==> src/rtl/dcache_pkg.sv <==
// ---------------------------------------------------------------------------
// | Module  : dcache_pkg                                                    |
// | Purpose : Shared types and width helpers for the data-cache responder.  |
// | Rev     : 1.0  initial release                                          |
// ---------------------------------------------------------------------------
`default_nettype none

package dcache_pkg;

  localparam int c_WORD_W    = 32;
  localparam int c_DEF_LINES = 4;
  localparam int c_DEF_WORDS = 4;

  typedef enum logic [1:0] {
    IDLE   = 2'd0,
    WB     = 2'd1,
    REFILL = 2'd2
  } dcache_state_e;

  // Byte-offset bits within a line (word select plus the two byte bits).
  function automatic int offBits(input int words);
    return $clog2(words) + 2;
  endfunction

  function automatic int idxBits(input int lines);
    return $clog2(lines);
  endfunction

  function automatic int tagBits(input int lines, input int words);
    return c_WORD_W - offBits(words) - idxBits(lines);
  endfunction

  function automatic int lineBits(input int words);
    return c_WORD_W * words;
  endfunction

  localparam int c_OFF    = offBits(c_DEF_WORDS);
  localparam int c_IDX    = idxBits(c_DEF_LINES);
  localparam int c_TAG    = tagBits(c_DEF_LINES, c_DEF_WORDS);
  localparam int c_LINE_W = lineBits(c_DEF_WORDS);

endpackage

`default_nettype wire

==> src/rtl/dcache_responder_if.sv <==
// ---------------------------------------------------------------------------
// | Module  : dcache_responder_if                                           |
// | Purpose : Core request bus plus line-wide memory handshake bundle.      |
// | Rev     : 1.0  initial release                                          |
// ---------------------------------------------------------------------------
`default_nettype none

interface dcache_responder_if #(
  parameter int WORDS = 4
);
  import dcache_pkg::*;

  // Core side
  logic [c_WORD_W-1:0]       addr;
  logic [c_WORD_W-1:0]       wdata;
  logic                      we;
  logic                      re;
  logic [c_WORD_W-1:0]       rdata;
  logic                      dhit;

  // Memory side
  logic                      mem_req;
  logic                      mem_we;
  logic [c_WORD_W-1:0]       mem_addr;
  logic [c_WORD_W*WORDS-1:0] mem_wdata;
  logic [c_WORD_W*WORDS-1:0] mem_rdata;
  logic                      mem_ready;

  // The responder itself
  modport slave (
    input  addr, wdata, we, re, mem_rdata, mem_ready,
    output rdata, dhit, mem_req, mem_we, mem_addr, mem_wdata
  );

  // The environment: core plus main memory
  modport master (
    output addr, wdata, we, re, mem_rdata, mem_ready,
    input  rdata, dhit, mem_req, mem_we, mem_addr, mem_wdata
  );

endinterface

`default_nettype wire

==> src/rtl/dcache_line_store.sv <==
// ---------------------------------------------------------------------------
// | Module  : dcache_line_store                                             |
// | Purpose : Valid/dirty/tag/data flop arrays with one read port, a word   |
// |           write port and a full-line fill port.                        |
// | Rev     : 1.0  initial release                                          |
// ---------------------------------------------------------------------------
`default_nettype none

module dcache_line_store
  import dcache_pkg::*;
#(
  parameter  int LINES    = 4,
  parameter  int WORDS    = 4,
  localparam int c_IDXW   = idxBits(LINES),
  localparam int c_TAGW   = tagBits(LINES, WORDS),
  localparam int c_WSEL   = $clog2(WORDS),
  localparam int c_LINEW  = lineBits(WORDS)
) (
  input  logic                clk,
  input  logic                reset,
  // Shared line/word select (the core holds its address stable on a miss)
  input  logic [c_IDXW-1:0]   index,
  input  logic [c_WSEL-1:0]   word,
  // Read port
  output logic                rdValid,
  output logic                rdDirty,
  output logic [c_TAGW-1:0]   rdTag,
  output logic [c_WORD_W-1:0] rdWord,
  output logic [c_LINEW-1:0]  rdLine,
  // Word write port (store hit)
  input  logic                wordWe,
  input  logic [c_WORD_W-1:0] wordData,
  // Line fill port (refill completion)
  input  logic                lineWe,
  input  logic [c_LINEW-1:0]  lineData,
  input  logic [c_TAGW-1:0]   lineTag,
  // Writeback completion
  input  logic                dirtyClr
);

  logic [LINES-1:0]    r_valid;
  logic [LINES-1:0]    r_dirty;
  logic [c_TAGW-1:0]   r_tag  [LINES];
  logic [c_LINEW-1:0]  r_data [LINES];

  // Status bits: reset clears them, a fill makes the line clean and valid.
  always_ff @(posedge clk) begin
    if (reset) begin
      r_valid <= '0;
      r_dirty <= '0;
    end else if (lineWe) begin
      r_valid[index] <= 1'b1;
      r_dirty[index] <= 1'b0;
    end else if (wordWe) begin
      r_dirty[index] <= 1'b1;
    end else if (dirtyClr) begin
      r_dirty[index] <= 1'b0;
    end
  end

  // Tag and data payload; writes are suppressed while reset is asserted so an
  // aborted refill never lands in the array.
  always_ff @(posedge clk) begin
    if (!reset) begin
      if (lineWe) begin
        r_tag[index]  <= lineTag;
        r_data[index] <= lineData;
      end else if (wordWe) begin
        r_data[index][c_WORD_W*int'(word) +: c_WORD_W] <= wordData;
      end
    end
  end

  assign rdValid = r_valid[index];
  assign rdDirty = r_dirty[index];
  assign rdTag   = r_tag[index];
  assign rdLine  = r_data[index];
  assign rdWord  = r_data[index][c_WORD_W*int'(word) +: c_WORD_W];

endmodule

`default_nettype wire

==> src/rtl/dcache_responder.sv <==
// ---------------------------------------------------------------------------
// | Module  : dcache_responder                                              |
// | Purpose : Direct-mapped write-back write-allocate data cache serving    |
// |           the multicycle core, with a line-wide memory handshake.       |
// | Rev     : 1.0  initial release                                          |
// ---------------------------------------------------------------------------
`default_nettype none

module dcache_responder
  import dcache_pkg::*;
#(
  parameter int LINES = 4,
  parameter int WORDS = 4
) (
  input  logic               clk,
  input  logic               reset,
  dcache_responder_if.slave  bus
);

  localparam int c_OFFW  = offBits(WORDS);
  localparam int c_IDXW  = idxBits(LINES);
  localparam int c_TAGW  = tagBits(LINES, WORDS);
  localparam int c_WSEL  = $clog2(WORDS);
  localparam int c_LINEW = lineBits(WORDS);

  // Address split
  logic [c_TAGW-1:0]   w_tag;
  logic [c_IDXW-1:0]   w_index;
  logic [c_WSEL-1:0]   w_word;
  logic                w_unusedAddrBits;

  assign w_tag            = bus.addr[c_WORD_W-1 -: c_TAGW];
  assign w_index          = bus.addr[c_OFFW +: c_IDXW];
  assign w_word           = bus.addr[2 +: c_WSEL];
  assign w_unusedAddrBits = ^bus.addr[1:0];

  // Line store read side
  logic                w_lineValid;
  logic                w_lineDirty;
  logic [c_TAGW-1:0]   w_lineTag;
  logic [c_WORD_W-1:0] w_readWord;
  logic [c_LINEW-1:0]  w_victimLine;

  logic                w_req;
  logic                w_hit;

  assign w_req = bus.re | bus.we;
  assign w_hit = w_lineValid & (w_lineTag == w_tag);

  // FSM and registered memory-side outputs
  dcache_state_e       r_state,     w_stateNext;
  logic                r_memReq,    w_memReqNext;
  logic                r_memWe,     w_memWeNext;
  logic [c_WORD_W-1:0] r_memAddr,   w_memAddrNext;
  logic [c_LINEW-1:0]  r_memWdata,  w_memWdataNext;

  logic                w_dhit;
  logic                w_wordWe;
  logic                w_lineWe;
  logic                w_dirtyClr;

  dcache_line_store #(
    .LINES (LINES),
    .WORDS (WORDS)
  ) u_store (
    .clk      (clk),
    .reset    (reset),
    .index    (w_index),
    .word     (w_word),
    .rdValid  (w_lineValid),
    .rdDirty  (w_lineDirty),
    .rdTag    (w_lineTag),
    .rdWord   (w_readWord),
    .rdLine   (w_victimLine),
    .wordWe   (w_wordWe),
    .wordData (bus.wdata),
    .lineWe   (w_lineWe),
    .lineData (bus.mem_rdata),
    .lineTag  (w_tag),
    .dirtyClr (w_dirtyClr)
  );

  // State and memory-request registers; reset aborts any open transaction.
  always_ff @(posedge clk) begin
    if (reset) begin
      r_state    <= IDLE;
      r_memReq   <= 1'b0;
      r_memWe    <= 1'b0;
      r_memAddr  <= '0;
      r_memWdata <= '0;
    end else begin
      r_state    <= w_stateNext;
      r_memReq   <= w_memReqNext;
      r_memWe    <= w_memWeNext;
      r_memAddr  <= w_memAddrNext;
      r_memWdata <= w_memWdataNext;
    end
  end

  // Next-state, hit/stall flag, array write strobes and next memory request.
  always_comb begin
    w_stateNext    = r_state;
    w_memReqNext   = r_memReq;
    w_memWeNext    = r_memWe;
    w_memAddrNext  = r_memAddr;
    w_memWdataNext = r_memWdata;
    w_dhit         = 1'b0;
    w_wordWe       = 1'b0;
    w_lineWe       = 1'b0;
    w_dirtyClr     = 1'b0;

    case (r_state)
      IDLE: begin
        w_dhit = !w_req || w_hit;
        if (w_req && w_hit) begin
          // A store wins over a simultaneous load.
          w_wordWe = bus.we;
        end else if (w_req) begin
          w_memReqNext = 1'b1;
          if (w_lineValid && w_lineDirty) begin
            // Evict the victim first; its address comes from the stored tag.
            w_stateNext    = WB;
            w_memWeNext    = 1'b1;
            w_memAddrNext  = {w_lineTag, w_index, {c_OFFW{1'b0}}};
            w_memWdataNext = w_victimLine;
          end else begin
            w_stateNext   = REFILL;
            w_memWeNext   = 1'b0;
            w_memAddrNext = {w_tag, w_index, {c_OFFW{1'b0}}};
          end
        end
      end

      WB: begin
        if (bus.mem_ready) begin
          // Chain straight into the refill so mem_req stays asserted.
          w_dirtyClr    = 1'b1;
          w_stateNext   = REFILL;
          w_memReqNext  = 1'b1;
          w_memWeNext   = 1'b0;
          w_memAddrNext = {w_tag, w_index, {c_OFFW{1'b0}}};
        end
      end

      REFILL: begin
        if (bus.mem_ready) begin
          w_lineWe     = 1'b1;
          w_stateNext  = IDLE;
          w_memReqNext = 1'b0;
          w_memWeNext  = 1'b0;
        end
      end

      default: begin
        w_stateNext  = IDLE;
        w_memReqNext = 1'b0;
        w_memWeNext  = 1'b0;
      end
    endcase
  end

  assign bus.dhit      = w_dhit;
  assign bus.rdata     = (r_state == IDLE && w_hit) ? w_readWord : '0;
  assign bus.mem_req   = r_memReq;
  assign bus.mem_we    = r_memWe;
  assign bus.mem_addr  = r_memAddr;
  assign bus.mem_wdata = r_memWdata;

endmodule

`default_nettype wire

==> src/flat_wrapper.sv <==
// flat-port wrapper written by rule: the top's interface ports become plain ports
module dcache_responder_flat import dcache_pkg::*;
#(
  parameter int LINES = 4,
  parameter int WORDS = 4
)
  (clk, reset, bus_addr, bus_wdata, bus_we, bus_re, bus_mem_rdata, bus_mem_ready, bus_rdata, bus_dhit, bus_mem_req, bus_mem_we, bus_mem_addr, bus_mem_wdata);
  dcache_responder_if #(.WORDS(WORDS)) bus_i ();
  input  logic clk;
  input  logic reset;
  input wire logic [$bits(bus_i.addr)-1:0] bus_addr;
  input wire logic [$bits(bus_i.wdata)-1:0] bus_wdata;
  input wire logic [$bits(bus_i.we)-1:0] bus_we;
  input wire logic [$bits(bus_i.re)-1:0] bus_re;
  input wire logic [$bits(bus_i.mem_rdata)-1:0] bus_mem_rdata;
  input wire logic [$bits(bus_i.mem_ready)-1:0] bus_mem_ready;
  output wire logic [$bits(bus_i.rdata)-1:0] bus_rdata;
  output wire logic [$bits(bus_i.dhit)-1:0] bus_dhit;
  output wire logic [$bits(bus_i.mem_req)-1:0] bus_mem_req;
  output wire logic [$bits(bus_i.mem_we)-1:0] bus_mem_we;
  output wire logic [$bits(bus_i.mem_addr)-1:0] bus_mem_addr;
  output wire logic [$bits(bus_i.mem_wdata)-1:0] bus_mem_wdata;
  assign bus_i.addr = bus_addr;
  assign bus_i.wdata = bus_wdata;
  assign bus_i.we = bus_we;
  assign bus_i.re = bus_re;
  assign bus_i.mem_rdata = bus_mem_rdata;
  assign bus_i.mem_ready = bus_mem_ready;
  assign bus_rdata = bus_i.rdata;
  assign bus_dhit = bus_i.dhit;
  assign bus_mem_req = bus_i.mem_req;
  assign bus_mem_we = bus_i.mem_we;
  assign bus_mem_addr = bus_i.mem_addr;
  assign bus_mem_wdata = bus_i.mem_wdata;
  dcache_responder #(.LINES(LINES), .WORDS(WORDS)) u_core (.clk(clk), .reset(reset), .bus(bus_i));
endmodule
==> config.mk <==
export PLATFORM = asap7
export DESIGN_NAME = dcache_responder_flat
export DESIGN_NICKNAME = d
export VERILOG_FILES = /design/src/rtl/dcache_pkg.sv /design/src/rtl/dcache_responder_if.sv /design/src/rtl/dcache_line_store.sv /design/src/rtl/dcache_responder.sv /design/src/flat_wrapper.sv
export SDC_FILE = /design/constraint.sdc
export NUM_CORES = 1
export LEC_CHECK = 0
export BUFFER_PORTS_ARGS = -buffer_cell BUFx3_ASAP7_75t_R
export CORE_ASPECT_RATIO = 0.7
export CORE_MARGIN = 1.2
export CORE_UTILIZATION = 65
export CORNER = BC
export CTS_BUF_LIST = BUFx4_ASAP7_75t_R
export CTS_CLUSTER_SIZE = 28
export DETAILED_ROUTE_END_ITERATION = 10
export PLACE_DENSITY = 0.88
export SLEW_MARGIN = 5
export SYNTH_ARGS = -nofsm -noshare
export SYNTH_HDL_FRONTEND = slang
export SYNTH_SLANG_ARGS = --single-unit
==> constraint.sdc <==
# times in ps, capacitances in fF
create_clock -name clk -period 620 [get_ports clk]
set_input_delay 62 -clock clk [delete_from_list [all_inputs] [get_ports clk]]
set_output_delay 62 -clock clk [all_outputs]
set_load 3 [all_outputs]
==> results of run 1 <==
[metal layers]
metal / wire length, um / up-vias / track usage [%]
M1: - / 18235 / -
M2: 5350 / 27733 / 44.5
M3: 9100 / 6609 / 38.6
M4: 4220 / 1027 / 8.66
M5: 1150 / 57 / 7.29
M6: 82 / 4 / 0.259
M7: 7 / - / 0
[state kept, by name, summed over array words and instances, names as in the netlist]
register                cells
u_core.u_store.r_data     512
u_core.bus.mem_wdata      128
u_core.u_store.r_tag      104
u_core.bus.mem_addr        28
u_core.u_store.r_dirty      4
u_core.u_store.r_valid      4
u_core.r_state              2
u_core.bus.mem_req          1
[cell type report]
class                           instances  area (sq um)  area share [%]
Tie cell                                4         0.175          0.0251
Clock inverter                         19          1.11           0.159
Sequential cell                       783           228            32.8
Multi-Input combinational cell       3030           349            50.0
Inverter                              475          20.9            3.00
Clock buffer                          188          19.2            2.75
Timing Repair Buffer                  852          71.5            10.3
Tap cell                              241          7.03            1.01
[power groups by stage]
| stage | Combinational [mW] | Clock (mW) | Sequential [mW] |
|---|---|---|---|
| final | 1.65 | 1.45 | 3.03 |
| after global routing | 1.70 | 1.49 | 3.05 |
| after CTS | 1.62 | 1.42 | 3.03 |
| after detailed placement | 1.53 | 0 | 3.09 |
| after global placement | 1.51 | 0 | 3.08 |
| after floorplan | 1.30 | 0 | 3.05 |
[cell families (layout without fill, tap and decap cells)]
| kind of cell | after synthesis | in the layout | synth area share, % |
|---|---|---|---|
| other | 1 | 4 | 0.00688 |
| DFF | 783 | 783 | 35.9 |
| buffers and inverters | 976 | 1534 | 9.30 |
| and+or+nand+nor | 1393 | 1393 | 19.8 |
| AOI/OAI and AO/OA | 1623 | 1623 | 34.7 |
| xor gates and xnor gates | 14 | 14 | 0.353 |
[layout by cell type, fill, tap and decap left out, types with 6 or more instances in the layout]
master	instances
OR3x1	66
AND3x1	40
OA33x2	139
AOI211x1	71
OR5x1	15
BUFx6f	30
BUFx4	188
BUFx2	381
AO32x1	7
AO221x1	35
OR2x2	104
DFFHQNx1	783
NOR3x1	11
XNOR2x2	9
INVx1	472
NOR2x2	6
AO22x1	9
AOI21x1	10
AND2x2	158
OAI21x1	72
NOR2x1	599
AOI22x1	6
NAND2x1	233
INVx2	20
AO21x1	300
OR4x1	77
OA21x2	236
AND5x1	6
BUFx3	437
OA211x2	347
AND4x1	67
AOI221x1	376
[worst max-delay path by stage]
stage	from	endpoint	slack, ps	cells past startpoint
CTS	bus_addr[5]	bus_rdata[15]	127	11
floorplan	bus_addr[4]	bus_rdata[10]	237	11
global placement	bus_addr[5]	u_core.u_store.r_data[1][7]	88	11
global route	bus_addr[5]	bus_rdata[28]	102	11
finish	bus_addr[5]	bus_rdata[23]	102	11
detailed placement	bus_addr[5]	u_core.u_store.r_data[3][8]	86	11
[what timing repair did]
item / in CTS / in global routing
hold buffers: 375 / 6
resized for setup: 0 / 0
hold endpoints to repair: 477 / 11
[critical path: cells and delay by family]
kind / cells / cell delay [ps]
and+or+nand+nor: 3 / 64
buffers and inverters: 4 / 157
AOI/OAI and AO/OA: 4 / 74
[cell usage after synthesis (all sizes together), types with 11 or more instances]
master | n | area, sq um
NOR3 | 11 | 1.76
AND4 | 67 | 6.84
OA211 | 347 | 40.5
AOI211 | 71 | 12.4
AO21 | 302 | 26.4
DFFHQN | 783 | 228
AOI221 | 376 | 76.7
AND3 | 40 | 3.50
AO221 | 35 | 5.10
OA21 | 236 | 24.1
OAI21 | 72 | 8.40
INV | 475 | 20.8
OR5 | 16 | 1.87
OR2 | 107 | 9.36
OA33 | 139 | 20.3
BUF | 501 | 38.3
OR3 | 67 | 5.86
AND2 | 158 | 13.8
NAND2 | 236 | 20.6
NOR2 | 605 | 52.9
OR4 | 78 | 7.96
[metrics by stage]
step	area [sq um]	util, %
global route	697	72.1
floorplan	636	-
global placement	648	67.0
detailed placement	648	67.0
CTS	696	71.9
finish	697	72.1
==> out/metrics.cfg, run 1 <==
[outcome]
status = finished clean

[clock_network]
cts_buffer_depth = 3
cts_sinks = 783
cts_tree = built
insertion_delay_ps = 93
clk_pin_slew_ps = 14
clockRootBuffer = BUFx4
postCtsSetupBuffers = 0
cts_buffers = 131
htreeDepth = 4

[critical_path]
cp.arrival_ps = 456
cp-start-kind = input pin
worstPathRequired_ps = 558
reg2reg_depth = 11
cp-end-kind = output pin
reg2reg_to = u_core.u_store.r_data[3][13]
critPathMaxFanout = 85
reg2reg_slack_ps = 169
crit_slowest_cell = BUFx3
reg2reg_from = u_core.u_store.r_tag[2][17]
crit_type = input pin to output pin
crit_chain = BUFx6f -> BUFx6f -> BUFx3 -> AND2x2 -> AO21x1 -> OR2x2 -> OA21x2 -> NAND2x1 -> OA211x2 -> OA21x2 -> BUFx3
cp_slowest_stage_delay_ps = 74

[place]
gp_congestion = 0.647
dp_slack_ps = 86.4
placed_cells = 5001
numPortBuffers = 385
dpl.hpwl_mm = 12.7

[timing]
final-max-slew-violation-count = 0
final_hold_viol_count = 0
setup-tns-final_ps = 0
worst_slew_pin_slew_ps = 250
setup_ws_ps = 102
hold_slack_ps = 7.40
setup_viol = 0
slew_headroom_pct = 22.0
period_minus_slack_ps = 518
max_freq_ghz = 1.93
fin_skew_ps = 7.74
rsz0062_at_grt = false
post-route-period-util_pct = 83.5

[min_path]
holdPathStages = 3
hp-start = bus_wdata[9]
hold_class = input pin to flip-flop
holdPathEnd = u_core.u_store.r_data[0][9]

[floorplan]
die-area_sq_um = 1140
start_util_pct = 65.7
die_h_um = 28.6
placementRows = 96
coreArea_sq_um = 967
pin_count = 392
die_width_um = 39.8

[power_and_ir_drop]
ir_drop_v = 0.00458
p_int_mw = 4.31
p_seq_share_pct = 49.5
switching_power_mw = 1.82
clkPwrFrac_pct = 23.6
p_leak_nw = 399
pwr-share-comb_pct = 26.9
power.density_nw_per_um2 = 8790
power.total_mw = 6.13
swShare_pct = 29.7

[route]
dr.first_iter.drc_count = 1587
viasPerCell = 9.60
routed_wl_mm = 19.9
vias = 53665
wl_per_cell_um = 3.56
dr.pass1.iters = 6
ant_nets = 0
drc = 0

[final_layout]
fin_nets = 5474
drive_above_1_share_pct = 39.0
antenna_cells = 0
layout.cells.non_filler = 5592
fillers = 4469
area_growth_syn_to_layout_pct = 9.68

[global_route]
grt_pass1_vias = 46064
grt_start_max_net_pins = 152
grtUsageTotal_pct = 20.1
overflow = 0
grt_pass1_wl_mm = 28.3

[logic_synthesis]
netlist_instances = 4790
yosysUniqueCellTypes = 38
avgSynthCellArea_sq_um = 0.133
synth_async_sr_flop_share_pct = 0
seq_area_frac_synth_pct = 35.9
syn_area_sq_um = 635
ys.flop_type = DFFHQNx1
yosysWarnings = 1
ys_seq_elements = 783

[flow_run]
maxCapViolations = 0

No activity file was read; power rests on OpenSTA's default activity.
==> run 2, diff against run 1 <==
CORE_UTILIZATION = 62   (was 65)
PLACE_DENSITY = 0.85   (was 0.88)
clock period = 490 ps   (was 620 ps; I/O delays follow)
==> out/metrics.cfg, run 2 (same netlist as run 1, synthesis figures left out) <==
[outcome]
status = finished clean

[power_and_ir_drop]
swShare_pct = 29.9  ; +0.27 points
power.density_nw_per_um2 = 10900  ; +24%
pwr-share-comb_pct = 27.7  ; +0.8 points
p_leak_nw = 430  ; +7.6%
power.total_mw = 7.99  ; +30%
clkPwrFrac_pct = 24.2  ; +0.6 points
ir_drop_v = 0.00623  ; +36%
p_seq_share_pct = 48.0  ; -1.5 points
p_int_mw = 5.60  ; +30%
switching_power_mw = 2.39  ; +32%

[final_layout]
drive_above_1_share_pct = 43.8  ; +4.8 points
antenna_cells = 0  ; unchanged
largest_reg_flops = 512  ; unchanged
fin_nets = 5908  ; +7.9%
area_growth_syn_to_layout_pct = 15.3
layout_commonest_cell = DFFHQNx1
top_register = u_core.u_store.r_data
mostFrequentLayoutCells = DFFHQNx1, BUFx2, NOR2x1

[global_route]
overflow = 0  ; unchanged
grt_pass1_vias = 48912  ; +6.2%
grtUsageTotal_pct = 20.3  ; +0.17 points
grt_pass1_wl_mm = 29.8  ; +5.2%
grt_start_max_net_pins = 132  ; -13%

[flow_run]
maxCapViolations = 0  ; unchanged

[timing]
period_minus_slack_ps = 489
worst_slew_pin_slew_ps = 247  ; -2.53 ps
slew_headroom_pct = 22.8  ; +0.79 points
rsz0062_at_grt = false
setup_viol = 0  ; unchanged
setup-tns-final_ps = 0  ; unchanged
fin_skew_ps = 8.51  ; +0.769 ps
max_freq_ghz = 2.04
final_hold_viol_count = 0  ; unchanged
post-route-period-util_pct = 99.8
final-max-slew-violation-count = 0  ; unchanged

[min_path]
hold_class = input pin to flip-flop
holdPathEnd = u_core.u_store.r_dirty[1]
hp-start = bus_we
holdPathStages = 5  ; +2

[floorplan]
die_width_um = 40.7  ; +2.2%
start_util_pct = 62.9  ; -2.8 points
die-area_sq_um = 1190  ; +4.5%
pin_count = 392  ; unchanged
placementRows = 98  ; +2.1%
coreArea_sq_um = 1010  ; +4.4%
die_h_um = 29.2  ; +2.2%

[place]
numPortBuffers = 385  ; unchanged
dpl.hpwl_mm = 13.3  ; +4.2%
gp_congestion = 0.669  ; +3.4%

[critical_path]
critPathMaxFanout = 56  ; -34%
reg2reg_from = u_core.u_store.r_tag[2][16]
cp-end-kind = output pin
worstPathRequired_ps = 441  ; -117 ps
cp.arrival_ps = 440  ; -16 ps
reg2reg_to = u_core.u_store.r_data[1][34]
reg2reg_slack_ps = 88  ; -82 ps
crit_type = input pin to output pin
reg2reg_depth = 11  ; unchanged
cp-start-kind = input pin

[clock_network]
cts_sinks = 783  ; unchanged
clk_pin_slew_ps = 14  ; about the same
clockRootBuffer = BUFx4
cts_buffer_depth = 3  ; unchanged
cts_buffers = 130  ; -0.76%
postCtsSetupBuffers = 0  ; unchanged
insertion_delay_ps = 95  ; +2 ps
cts_tree = built
htreeDepth = 4  ; unchanged
cts_resized = 0  ; unchanged
hold_buffers = 767  ; +100%

[route]
dr.first_iter.drc_count = 1727  ; +8.8%
drc = 0  ; unchanged
vias = 56143  ; +4.6%
routed_wl_mm = 21.0  ; +5.4%
dr.pass1.iters = 7  ; +1
viasPerCell = 9.27  ; -3.4%
wl_per_cell_um = 3.46  ; -2.7%
ant_nets = 0  ; unchanged

## run 2: through the flow
stage / utilization [%] / cells / worst slack [ps] / hold slack, ps / area, sq um
floorplan: - / 4793 / 133 / 35.5 / 636
global placement: 64.7 / 5048 / 21.2 / 37.1 / 654
detailed placement: 64.7 / 5048 / 19.4 / 37.2 / 654
CTS: 72.4 / 6046 / 37.8 / 0.0128 / 732
global route: 72.5 / 6056 / 6.59 / 0.279 / 733
finish: 72.5 / 6056 / 0.872 / 7.66 / 733
## run 2: worst max path at each step
stage	endpoint	startpoint	slack [ps]
finish	bus_rdata[24]	bus_addr[5]	0.9
global route	bus_rdata[24]	bus_addr[5]	7
CTS	bus_rdata[24]	u_core.u_store.r_tag[3][6]	38
detailed placement	u_core.u_store.r_data[3][37]	bus_addr[5]	19
global placement	u_core.u_store.r_data[3][38]	bus_addr[5]	21
floorplan	bus_rdata[10]	bus_addr[4]	133
## run 2: metal layers
metal / track usage [%] / share of wire [%] / vias up / routed length (um)
M3: 39.2 / 46 / 6964 / 9600
M6: 0.0460 / 0.19 / 10 / 40
M5: 8.11 / 6.3 / 52 / 1320
M2: 43.1 / 26 / 28841 / 5540
M7: 0.173 / 0.11 / - / 24
M1: - / - / 19128 / -
M4: 9.60 / 21 / 1148 / 4450
## run 2: worst max-delay path: stages
cell and delay [ps]:
BUFx6f 23, INVx6 30, AO21x1 48, AO32x1 34, OR5x1 32, OR4x1 26
OR5x1 34, NOR3x1 13, BUFx3 37, OA21x2 27, BUFx3 16
## run 2: cell type report
cell class / count / area (sq um)
clock buffers: 200 / 20.4
clock inverters: 31 / 1.88
fillers: 4543 / 277
inverters: 475 / 20.9
multi-input cells: 3030 / 349
flip-flops and latches: 783 / 228
well taps: 246 / 7.17
tie cells: 4 / 0.175
repair buffers: 1287 / 105
## run 2: power groups by stage
stage | logic (mW) | clock network, mW | registers, mW
6_report | 2.22 | 1.94 | 3.84
5_1_grt | 2.28 | 1.99 | 3.86
4_1_cts | 2.16 | 1.90 | 3.83
3_3_place_gp | 1.92 | 0 | 3.90
3_5_place_dp | 1.95 | 0 | 3.91
2_1_floorplan | 1.64 | 0 | 3.86
==> run 3, diff against run 2 <==
PLACE_DENSITY = unset   (was 0.85)
PLACE_DENSITY_LB_ADDON = 0.08   (was unset)
==> out/metrics.cfg, run 3 (same netlist as run 1, synthesis figures left out) <==
[clock_network]
cts_sinks = 783  ; unchanged
cts_buffer_depth = 3  ; unchanged
insertion_delay_ps = 94  ; -2 ps
htreeDepth = 4  ; unchanged
cts_buffers = 133  ; +2.3%
clockRootBuffer = BUFx4
clk_pin_slew_ps = 13  ; about the same
cts_tree = built

[critical_path]
critPathMaxFanout = 66  ; +18%
worstPathRequired_ps = 441  ; about the same
cp.arrival_ps = 449  ; +9 ps
cp-end-kind = output pin
crit_type = input pin to output pin
cp-start-kind = input pin

[timing]
final-max-slew-violation-count = 0  ; unchanged
setup_ws_ps = -8.46  ; -9.33 ps
slew_headroom_pct = 17.8  ; -5.0 points
max_freq_ghz = 2.01  ; -1.9%
final_hold_viol_count = 0  ; unchanged
post-route-period-util_pct = 102  ; +1.9 points
worst_slew_pin_slew_ps = 263  ; +16.0 ps
rsz0062_at_grt = false
fin_skew_ps = 7.74  ; -0.770 ps
period_minus_slack_ps = 498  ; +9.33 ps
setup_viol = 7  ; +7

[power_and_ir_drop]
p_seq_share_pct = 48.5  ; +0.5 points
pwr-share-comb_pct = 28.0  ; +0.3 points
swShare_pct = 30.0  ; about the same
clkPwrFrac_pct = 23.4  ; -0.8 points
switching_power_mw = 2.37  ; -1.2%
power.density_nw_per_um2 = 10800  ; -0.93%
p_leak_nw = 428  ; -0.28%
ir_drop_v = 0.00528  ; -15%
p_int_mw = 5.53  ; -1.2%

[final_layout]
fin_nets = 5912  ; +0.068%
fillers = 5181  ; +14%
layout_commonest_cell = DFFHQNx1
top_register = u_core.u_store.r_data
layout.cells.non_filler = 6042  ; -0.23%
drive_above_1_share_pct = 43.7  ; -0.14 points
area_growth_syn_to_layout_pct = 15.0
largest_reg_flops = 512  ; unchanged
antenna_cells = 0  ; unchanged
mostFrequentLayoutCells = DFFHQNx1, BUFx2, NOR2x1

[global_route]
grt_pass1_wl_mm = 29.8  ; about the same
overflow = 0  ; unchanged
grtUsageTotal_pct = 20.4  ; +0.13 points
grt_pass1_vias = 47038  ; -3.8%
grt_start_max_net_pins = 111  ; -16%

[route]
m2_length_mm = 6.42  ; +16%
viasPerCell = 9.17  ; -1.1%
dr.first_iter.drc_count = 1698  ; -1.7%
wl_m4_mm = 3.99  ; -10%
routed_wl_mm = 21.1  ; +0.67%
drc = 0  ; unchanged
vias = 55378  ; -1.4%
m3_length_mm = 9.61  ; +0.13%
ant_nets = 0  ; unchanged
wl_per_cell_um = 3.49  ; +0.90%
dr.pass1.iters = 5  ; -2

[floorplan]
coreArea_sq_um = 1010  ; unchanged
placementRows = 98  ; unchanged
die_h_um = 29.2  ; unchanged
pin_count = 392  ; unchanged
die_width_um = 40.7  ; unchanged
die-area_sq_um = 1190  ; unchanged
start_util_pct = 62.9  ; unchanged

[place]
gp_congestion = 0.670  ; +0.21%
dp_slack_ps = 38.2  ; +18.9 ps
dpl.hpwl_mm = 13.7  ; +3.2%
placed_cells = 5058  ; +0.20%
numPortBuffers = 385  ; unchanged

[outcome]
violations = negative setup slack
status = complete, but fails checks

[min_path]
hold_class = input pin to flip-flop

[flow_run]
maxCapViolations = 0  ; unchanged

-- run 3: per-stage QoR --
step                power [mW]  area, sq um  utilization [%]  TNS, ps  hold slack [ps]
global route              8.06          731             72.4        0           -0.228
finish                    7.90          731             72.4    -36.1             7.42
detailed placement        5.87          654             64.7        0             36.5
global placement          5.84          654             64.7        0             36.5
floorplan                 5.51          636                -        0             35.5
CTS                       7.82          729             72.2        0           0.0182
-- run 3: cell type report --
type                       count  area [sq um]  area share [%]
clock inverter                30          1.81           0.247
sequential                   783           228            31.2
tie                            4         0.175          0.0239
clock buffer                 186          19.0            2.60
tap                          246          7.17           0.981
inverter                     475          20.9            2.86
multi-input combinational   3030           349            47.7
timing repair buffer        1288           105            14.3
-- run 3: worst max-delay path, cell delays in order --
cell,delay (ps)
BUFx6f,16
INVx6,21
BUFx12f,33
BUFx6f,31
BUFx16f,36
OA211x2,49
AO21x1,24
OA211x2,27
OA21x2,18
BUFx3,15
-- run 3: routing by layer --
layer  vias up  GRT usage (%)  share of wire, %
M1       19118              -                 -
M2       29227           46.4                30
M3        6109           38.8                46
M4         902           8.78                19
M5          18           6.42               4.9
M6           4          0.220              0.15
M7           -          0.150             0.081
-- run 3: power groups by stage --
stage	Sequential, mW	Clock [mW]	Combinational (mW)
finish	3.84	1.85	2.21
global route	3.86	1.91	2.29
floorplan	3.86	0	1.64
detailed placement	3.90	0	1.96
global placement	3.90	0	1.94
CTS	3.83	1.82	2.17
-- run 3: path summary, 6_finish.rpt --
kind	depth (start not counted)	end	startpoint	slack [ps]
worst min-delay path	5	u_core.u_store.r_data[1][63]	bus_mem_rdata[63]	7
worst max register to register	11	u_core.u_store.r_data[0][99]	u_core.u_store.r_tag[2][17]	80
worst min register to register	1	u_core.u_store.r_valid[3]	u_core.u_store.r_valid[3]	37
worst max-delay path	10	bus_rdata[4]	bus_addr[5]	-8
-- run 3: what timing repair did --
item / in CTS / in global routing
setup buffers: 0 / 0
hold endpoints to repair: 640 / 29
setup endpoints to repair: 0 / 5
hold buffers: 749 / 17
resized for setup: 0 / 3
